File: src/rtl/multicycle_controller.sv
// ---------------------------------------------------------------------------
// multicycle_controller
// Moore-style control FSM for a multicycle MIPS-subset datapath
// (lw, sw, R-type add/sub/and/or/slt, beq, addi, j). One instruction is
// walked through FETCH/DECODE and its execution states. Memory accesses
// stretch while mem_ready is low.
//
// Ports
//   clk         in   rising-edge clock
//   rst_n       in   asynchronous active-low reset
//   opcode      in   [5:0] instruction[31:26]
//   funct       in   [5:0] instruction[5:0]
//   zero        in   ALU zero flag, used in BRANCH
//   mem_ready   in   memory access completes in the cycle it is 1
//   iord, memwrite, irwrite, regdst, memtoreg, regwrite, alusrca
//               out  datapath controls
//   alusrcb     out  [1:0] 00 regB, 01 const 4, 10 signimm, 11 signimm<<2
//   pcsrc       out  [1:0] 00 ALU result, 01 ALUOut, 10 jump target
//   alucontrol  out  [2:0] 010 add, 110 sub, 000 and, 001 or, 111 slt
//   pcen        out  PC write enable
//   instr_done  out  pulse in the last cycle of each instruction
//   illegal     out  pulse when DECODE sees an unsupported opcode
//   state       out  [3:0] current state (debug)
// ---------------------------------------------------------------------------
module multicycle_controller (
    input  logic       clk,
    input  logic       rst_n,
    input  logic [5:0] opcode,
    input  logic [5:0] funct,
    input  logic       zero,
    input  logic       mem_ready,
    output logic       iord,
    output logic       memwrite,
    output logic       irwrite,
    output logic       regdst,
    output logic       memtoreg,
    output logic       regwrite,
    output logic       alusrca,
    output logic [1:0] alusrcb,
    output logic [1:0] pcsrc,
    output logic [2:0] alucontrol,
    output logic       pcen,
    output logic       instr_done,
    output logic       illegal,
    output logic [3:0] state
);

    localparam logic [5:0] OP_RTYPE = 6'b000000;
    localparam logic [5:0] OP_LW    = 6'b100011;
    localparam logic [5:0] OP_SW    = 6'b101011;
    localparam logic [5:0] OP_BEQ   = 6'b000100;
    localparam logic [5:0] OP_ADDI  = 6'b001000;
    localparam logic [5:0] OP_J     = 6'b000010;

    typedef enum logic [3:0] {
        FETCH   = 4'd0,
        DECODE  = 4'd1,
        MEMADR  = 4'd2,
        MEMRD   = 4'd3,
        MEMWB   = 4'd4,
        MEMWR   = 4'd5,
        EXECUTE = 4'd6,
        ALUWB   = 4'd7,
        BRANCH  = 4'd8,
        ADDIEX  = 4'd9,
        ADDIWB  = 4'd10,
        JUMP    = 4'd11
    } state_t;

    state_t     r_state;
    state_t     w_next_state;

    logic       w_iord;
    logic       w_memwrite;
    logic       w_irwrite;
    logic       w_regdst;
    logic       w_memtoreg;
    logic       w_regwrite;
    logic       w_alusrca;
    logic [1:0] w_alusrcb;
    logic [1:0] w_pcsrc;
    logic [1:0] w_aluop;
    logic       w_pcwrite;
    logic       w_branch;
    logic       w_done;
    logic       w_illegal;

    // True for every opcode DECODE knows how to dispatch.
    function automatic logic is_supported(input logic [5:0] op);
        logic ok;
        case (op)
            OP_RTYPE, OP_LW, OP_SW, OP_BEQ, OP_ADDI, OP_J: ok = 1'b1;
            default:                                       ok = 1'b0;
        endcase
        return ok;
    endfunction

    // ALU decoder: aluop selects add / sub / funct-driven operation.
    function automatic logic [2:0] alu_decode(input logic [1:0] aluop,
                                              input logic [5:0] fn);
        logic [2:0] ctl;
        case (aluop)
            2'b01: ctl = 3'b110;
            2'b10: begin
                case (fn)
                    6'b100000: ctl = 3'b010;
                    6'b100010: ctl = 3'b110;
                    6'b100100: ctl = 3'b000;
                    6'b100101: ctl = 3'b001;
                    6'b101010: ctl = 3'b111;
                    default:   ctl = 3'b000;
                endcase
            end
            default: ctl = 3'b010;
        endcase
        return ctl;
    endfunction

    // State register; reset drops straight to FETCH without waiting for clk.
    always_ff @(posedge clk or negedge rst_n) begin
        if (!rst_n) begin
            r_state <= FETCH;
        end else begin
            r_state <= w_next_state;
        end
    end

    // Next-state logic; unused encodings fall back to FETCH.
    always_comb begin
        w_next_state = FETCH;
        case (r_state)
            FETCH: begin
                if (mem_ready) w_next_state = DECODE;
                else           w_next_state = FETCH;
            end
            DECODE: begin
                case (opcode)
                    OP_LW, OP_SW: w_next_state = MEMADR;
                    OP_RTYPE:     w_next_state = EXECUTE;
                    OP_BEQ:       w_next_state = BRANCH;
                    OP_ADDI:      w_next_state = ADDIEX;
                    OP_J:         w_next_state = JUMP;
                    default:      w_next_state = FETCH;
                endcase
            end
            MEMADR: begin
                if (opcode == OP_SW) w_next_state = MEMWR;
                else                 w_next_state = MEMRD;
            end
            MEMRD: begin
                if (mem_ready) w_next_state = MEMWB;
                else           w_next_state = MEMRD;
            end
            MEMWR: begin
                if (mem_ready) w_next_state = FETCH;
                else           w_next_state = MEMWR;
            end
            EXECUTE: w_next_state = ALUWB;
            ADDIEX:  w_next_state = ADDIWB;
            MEMWB, ALUWB, ADDIWB, BRANCH, JUMP: w_next_state = FETCH;
            default: w_next_state = FETCH;
        endcase
    end

    // Per-state control decode; anything not set stays 0.
    always_comb begin
        w_iord     = 1'b0;
        w_memwrite = 1'b0;
        w_irwrite  = 1'b0;
        w_regdst   = 1'b0;
        w_memtoreg = 1'b0;
        w_regwrite = 1'b0;
        w_alusrca  = 1'b0;
        w_alusrcb  = 2'b00;
        w_pcsrc    = 2'b00;
        w_aluop    = 2'b00;
        w_pcwrite  = 1'b0;
        w_branch   = 1'b0;
        w_done     = 1'b0;
        w_illegal  = 1'b0;
        case (r_state)
            FETCH: begin
                w_irwrite = 1'b1;
                w_alusrcb = 2'b01;
                w_pcwrite = 1'b1;
            end
            DECODE: begin
                w_alusrcb = 2'b11;
                if (!is_supported(opcode)) begin
                    w_illegal = 1'b1;
                    w_done    = 1'b1;
                end else begin
                    w_illegal = 1'b0;
                    w_done    = 1'b0;
                end
            end
            MEMADR, ADDIEX: begin
                w_alusrca = 1'b1;
                w_alusrcb = 2'b10;
            end
            MEMRD: w_iord = 1'b1;
            MEMWB: begin
                w_memtoreg = 1'b1;
                w_regwrite = 1'b1;
                w_done     = 1'b1;
            end
            MEMWR: begin
                // Held for every wait cycle; the instruction ends with the handshake.
                w_iord     = 1'b1;
                w_memwrite = 1'b1;
                w_done     = mem_ready;
            end
            EXECUTE: begin
                w_alusrca = 1'b1;
                w_aluop   = 2'b10;
            end
            ALUWB: begin
                w_regdst   = 1'b1;
                w_regwrite = 1'b1;
                w_done     = 1'b1;
            end
            BRANCH: begin
                w_alusrca = 1'b1;
                w_aluop   = 2'b01;
                w_pcsrc   = 2'b01;
                w_branch  = 1'b1;
                w_done    = 1'b1;
            end
            ADDIWB: begin
                w_regwrite = 1'b1;
                w_done     = 1'b1;
            end
            JUMP: begin
                w_pcsrc   = 2'b10;
                w_pcwrite = 1'b1;
                w_done    = 1'b1;
            end
            default: begin
                w_done = 1'b0;
            end
        endcase
    end

    // Write strobes are gated by rst_n so nothing commits while reset is held.
    // The FETCH PC increment and IR load only happen once memory delivers.
    assign pcen       = rst_n & ((w_pcwrite & ((r_state != FETCH) | mem_ready))
                                 | (w_branch & zero));
    assign irwrite    = rst_n & w_irwrite & mem_ready;
    assign regwrite   = rst_n & w_regwrite;
    assign memwrite   = rst_n & w_memwrite;
    assign instr_done = rst_n & w_done;
    assign illegal    = rst_n & w_illegal;

    assign iord       = w_iord;
    assign regdst     = w_regdst;
    assign memtoreg   = w_memtoreg;
    assign alusrca    = w_alusrca;
    assign alusrcb    = w_alusrcb;
    assign pcsrc      = w_pcsrc;
    assign alucontrol = alu_decode(w_aluop, funct);
    assign state      = r_state;

endmodule

File: config.mk
export PLATFORM = ihp-sg13g2
export DESIGN_NAME = multicycle_controller
export DESIGN_NICKNAME = d
export VERILOG_FILES = /design/src/rtl/multicycle_controller.sv
export SDC_FILE = /design/constraint.sdc
export NUM_CORES = 1
export LEC_CHECK = 0
export ABC_AREA = 1
export BUFFER_PORTS_ARGS = -buffer_cell sg13g2_buf_4
export CORE_AREA = 24 24 87 90
export DETAILED_ROUTE_END_ITERATION = 8
export DIE_AREA = 0 0 111 114
export PLACE_DENSITY_LB_ADDON = 0.12
export SYNTH_ARGS = -nofsm -noshare
export SYNTH_HDL_FRONTEND = slang
export SYNTH_SLANG_ARGS = --single-unit
export TNS_END_PERCENT = 20
File: constraint.sdc
create_clock -name clk -period 0.88 [get_ports clk]
set_input_delay 0.176 -clock clk [delete_from_list [all_inputs] [get_ports clk]]
set_output_delay 0.176 -clock clk [all_outputs]
set_load 0.02 [all_outputs]
# Word level (Yosys, flattened, before mapping)
# Cells that the tools add are included.
[op_classes]
eq_ne = 22
mux = 25
n_bitwise = 11
n_reduce_logical = 11
[ops]
columns = ["operator", "count"]
rows = [
  ["$eq 6x6->1 const B", 6],
  ["$pmux 4 s7", 1],
  ["$pmux 4 s5", 1],
  ["$eq 4x3->1 const B", 4],
  ["$eq 4x4->1 const B", 4],
  ["$mux 1", 14],
  ["$pmux 3 s4", 1],
  ["$and 1x1->1", 9],
  ["$mux 3", 3],
  ["$eq 4x2->1 const B", 2],
  ["$pmux 2 s2", 2],
  ["$reduce_or 2->1", 4],
  ["$eq 6x2->1 const B", 1],
  ["$eq 6x3->1 const B", 1],
  ["$eq 6x4->1 const B", 1],
  ["$logic_not 6->1", 1],
  ["$pmux 2 s3", 1],
  ["$pmux 3 s2", 1],
  ["$reduce_or 6->1", 1],
  ["$reduce_or 5->1", 1],
  ["$eq 4x1->1 const B", 1],
  ["$logic_not 4->1", 1],
  ["$reduce_bool 4->1", 1],
  ["$reduce_or 4->1", 1],
  ["other kinds (5)", 6],
]
[totals]
regBits = 4
in_bits = 16
wordCells = 70

# Longest topological paths before layout
[depth]
ltp_word = 7
depth_mapped = 7
mapped_depth_nobuf = 7

# Worst setup path before layout
# OpenSTA, ideal clock, no wires.
[synth_timing]
kind = "register to output"
from = "register r_state[3], in the netlist state[3]"
to = "output port pcen"
arrival_time_ps = 913
t_required_ps = 704
path_slack_ps = -209
stages_incl_launch_ff = 7
n_path_buf = 0
cell_sequence = "dfrbpq_1 > inv_1 > nor2_1 > inv_1 > nor2_1 > nor2_1 > a21oi_1"
[synth_via]
elab_chain_cells = 6
word_cells_on_any_way = 12
cone_classes = "eq/ne (2); mux (2); bitwise (5); reduce/logical (3)"
[synth_lines]
columns = ["item", "line", "text"]
rows = [
  ["from (decl)", "70", "state_t r_state;"],
  ["from (signal assigned)", "124", "r_state <= w_next_state;"],
  ["$eq 4x4->1 / $logic_not 4->1 (equally long branches)", "181", "case (r_state)"],
  ["$reduce_or 2->1 (no line)", "--", ""],
  ["$mux 1", "181", ""],
  ["$and 1x1->1", "246", "assign pcen = rst_n & ((w_pcwrite & ((r_state != FETCH) | mem_ready))"],
  ["$or 1x1->1 *", "247", "| (w_branch & zero));"],
  ["$and 1x1->1 *", "246", ""],
  ["to (decl)", "42", "output logic pcen,"],
]
# Every way passes the cells marked *; elsewhere a longest branch is shown, timed or not.

# Final worst setup path
[layout_timing]
from = "register r_state[1], in the netlist state[1]"
to = "output port alusrca"
[layout_via]
elab_chain_cells = 3
word_cells_on_any_way = 6
cone_classes = "eq/ne (4); mux (1); reduce/logical (1)"
[layout_lines]
columns = ["item", "line", "text"]
rows = [
  ["$eq 4x4->1 (tied with other cells)", "181", ""],
  ["$reduce_or 4->1 (no line) *", "--", ""],
  ["$mux 1 *", "181", ""],
  ["to (decl)", "38", "output logic alusrca,"],
]
# Marked as above.

==> results.sh <==
export IMPL_status="complete, but fails checks"
export IMPL_violations="negative setup slack"
export IMPL_arrival_ps=930
export IMPL_clock_latency_ps=140
export IMPL_ys_ff_latch=4
export IMPL_synth_area_leaders="dfrbpq_1, nand2_1, nor2_1"
export IMPL_critPathRequiredTime_ps=700
export IMPL_pin_count=37
export IMPL_clock_sinks=4
export IMPL_worst_setup_path_start_kind="flop"
export IMPL_cap_violations=0
export IMPL_synth_area_sq_um=991
export IMPL_wl_um=3750
export IMPL_diodes=0
export IMPL_via_count=887
export IMPL_synth_largest_area_cell="dfrbpq_1"
export IMPL_reg2regPathDepth=8
export IMPL_min_path_type="in -> async"
export IMPL_drtAntennaViolNets=0
export IMPL_cts_root_buf="buf_2"
export IMPL_slew_viol_final=0
export IMPL_crit_buf_inv=4
export IMPL_fin_skew_ps=1.67
export IMPL_cts_htree_levels=1
export IMPL_grt_start_max_net_pins=8
export IMPL_p_leak_uw=0.122
export IMPL_viasPerCell=4.72
export IMPL_drive_gt1_frac=0.463
export IMPL_timing_rr_start="state[1]$_DFF_PN0_"
export IMPL_maxSlewHeadroom=0.926
export IMPL_die_y_um=114
export IMPL_wl_per_cell_um=19.9
export IMPL_cts_max_path_buffers=2
export IMPL_endpoint_kind="output port"
export IMPL_yosys_most_used_dff="dfrbpq_1"
export IMPL_nets=206
export IMPL_place_hpwl_um=3100
export IMPL_fmax_mhz=906
export IMPL_yosys_warnings=1
export IMPL_rows=16
export IMPL_rsz0062_at_grt="yes"
export IMPL_drc=0
export IMPL_multi_input_area_sq_um=757
export IMPL_r2r_slack_ps=-60
export IMPL_crit_fanout=6
export IMPL_r2r_end="state[2]$_DFF_PN0_"
export IMPL_critPathKind="reg -> out"
export IMPL_io_buffers=36
export IMPL_fin_setup_tns_ps=-2670
export IMPL_synthCells=102
export IMPL_power_density_mw_per_mm2=881
export IMPL_start_util=0.260
export IMPL_hold_violations=0
export IMPL_ys_top_cells_by_count="inv_1, nand2_1, nor2_1, nand3_1, nor2b_1"
export IMPL_path_cells="inv_4 -> buf_1 -> nor3_2 -> inv_2 -> o21ai_1 -> nand3b_1 -> buf_4"
export IMPL_netlist_area_leader_share=0.198
export IMPL_critPathSlowestCell="dfrbpq_2"
export IMPL_min_period_ps=1100
export IMPL_yosys_cell_types_count=21
export IMPL_track_usage=0.0393
export IMPL_largest_reg_flops=4
export IMPL_synthesis_nets=118
export IMPL_nFillCells=243
export IMPL_worst_path_stages=7
export IMPL_min_period_over_period=1.25
export IMPL_grt_antenna_before_repair=0
export IMPL_drv_fanout=0
export IMPL_cts_tree="built"
export IMPL_grt_pass1_wl_um=5460
export IMPL_dr_pass1_iters=4
export IMPL_crit_family="buffers and inverters"
export IMPL_avgSynthCellArea_sq_um=9.71
export IMPL_die_x_um=111
export IMPL_total_power_uw=1870
export IMPL_ys_seq_area_frac=0.198
export IMPL_gp_congestion=0.520
export IMPL_grt_pass1_vias=897
export IMPL_clk_pin_slew_ps=30
export IMPL_overflow=0
export IMPL_seq_area_sq_um=203
export IMPL_numCtsBuffers=3
export IMPL_core_sq_mm=0.00380
export IMPL_drt_iter0_drc=38
export IMPL_ir_drop_mv=11.3
export IMPL_max_stage_delay_ps=230
export IMPL_setup_viol=20
export IMPL_setup_ws_ps=-224
export IMPL_worst_slew_pin_slew_ps=185
export IMPL_fp_dieArea_sq_mm=0.0127
export IMPL_area_growth_syn_to_layout_pct=114
export IMPL_taps=0
-- final cells by class --
| class | instances | share of cell area |
|---|---|---|
| repair buffers | 83 | 0.472 |
| multi-input cells | 78 | 0.357 |
| flip-flops and latches | 4 | 0.0959 |
| inverters | 20 | 0.0625 |
| clock buffers | 3 | 0.0128 |
-- cell usage in the layout, fill, tap and decap left out, types with 5 or more instances in the layout --
cell     synthesis  routed
inv_1           18      13
buf_2            0      14
nand2_2          2       7
nand3_1         13      13
buf_4            0      25
buf_1            0      35
nor2_2           2      11
nand2_1         18      13
nor2_1          17       8
nor2b_1          6       5
buf_8            0      12
-- report_power, final --
part           internal (uW)  switching [uW]
Sequential               338            62.8
Combinational            745             610
Clock                   66.4            44.8
-- worst max-delay path by stage --
stage | start | slack [ps] | endpoint
after global placement | funct[2] | -90 | alucontrol[0]
after detailed placement | funct[5] | -120 | alucontrol[0]
after global routing | state[0]$_DFF_PN0_ | -300 | instr_done
after floorplan | state[1]$_DFF_PN0_ | -20 | instr_done
final | state[1]$_DFF_PN0_ | -220 | alusrca
after CTS | state[3]$_DFF_PN0_ | -240 | alusrca
-- cell families (layout without fill, tap and decap cells) --
logic type	after synthesis	count (layout)	share of synthesized area
and+or+nand+nor	70	70	0.606
buffers and inverters	20	106	0.117
AOI/OAI and AO/OA	8	8	0.0787
DFF	4	4	0.198
-- layer usage --
metal   part of all wire  routed length, um  track usage  up-vias
Metal1                 -                  -            -      498
Metal2              0.58               2160       0.0983      381
Metal3              0.42               1570       0.0634        8
Metal4            0.0056                 21            0        0
Metal5                 0                  0            0        -
-- timing repair --
| item | 4_1_cts | 5_1_grt |
|---|---|---|
| setup buffers | 2 | 7 |
| resized for setup | 17 | 24 |
| pin swaps | 7 | 13 |
| endpoints found under the setup margin | 20 | 20 |
| hold buffers | 0 | 0 |
-- metrics by stage --
step,instance area (sq um),cells,util,worst slack (ps),hold WS (ps)
after floorplan,1030,102,-,-21.8,273
after global placement,1830,176,0.480,-86.4,379
after detailed placement,1830,176,0.480,-125,380
after CTS,1970,181,0.517,-236,237
after global routing,2120,188,0.557,-298,233
final,2120,188,0.557,-224,241
Note: power is estimated with default switching activity, not from simulation.
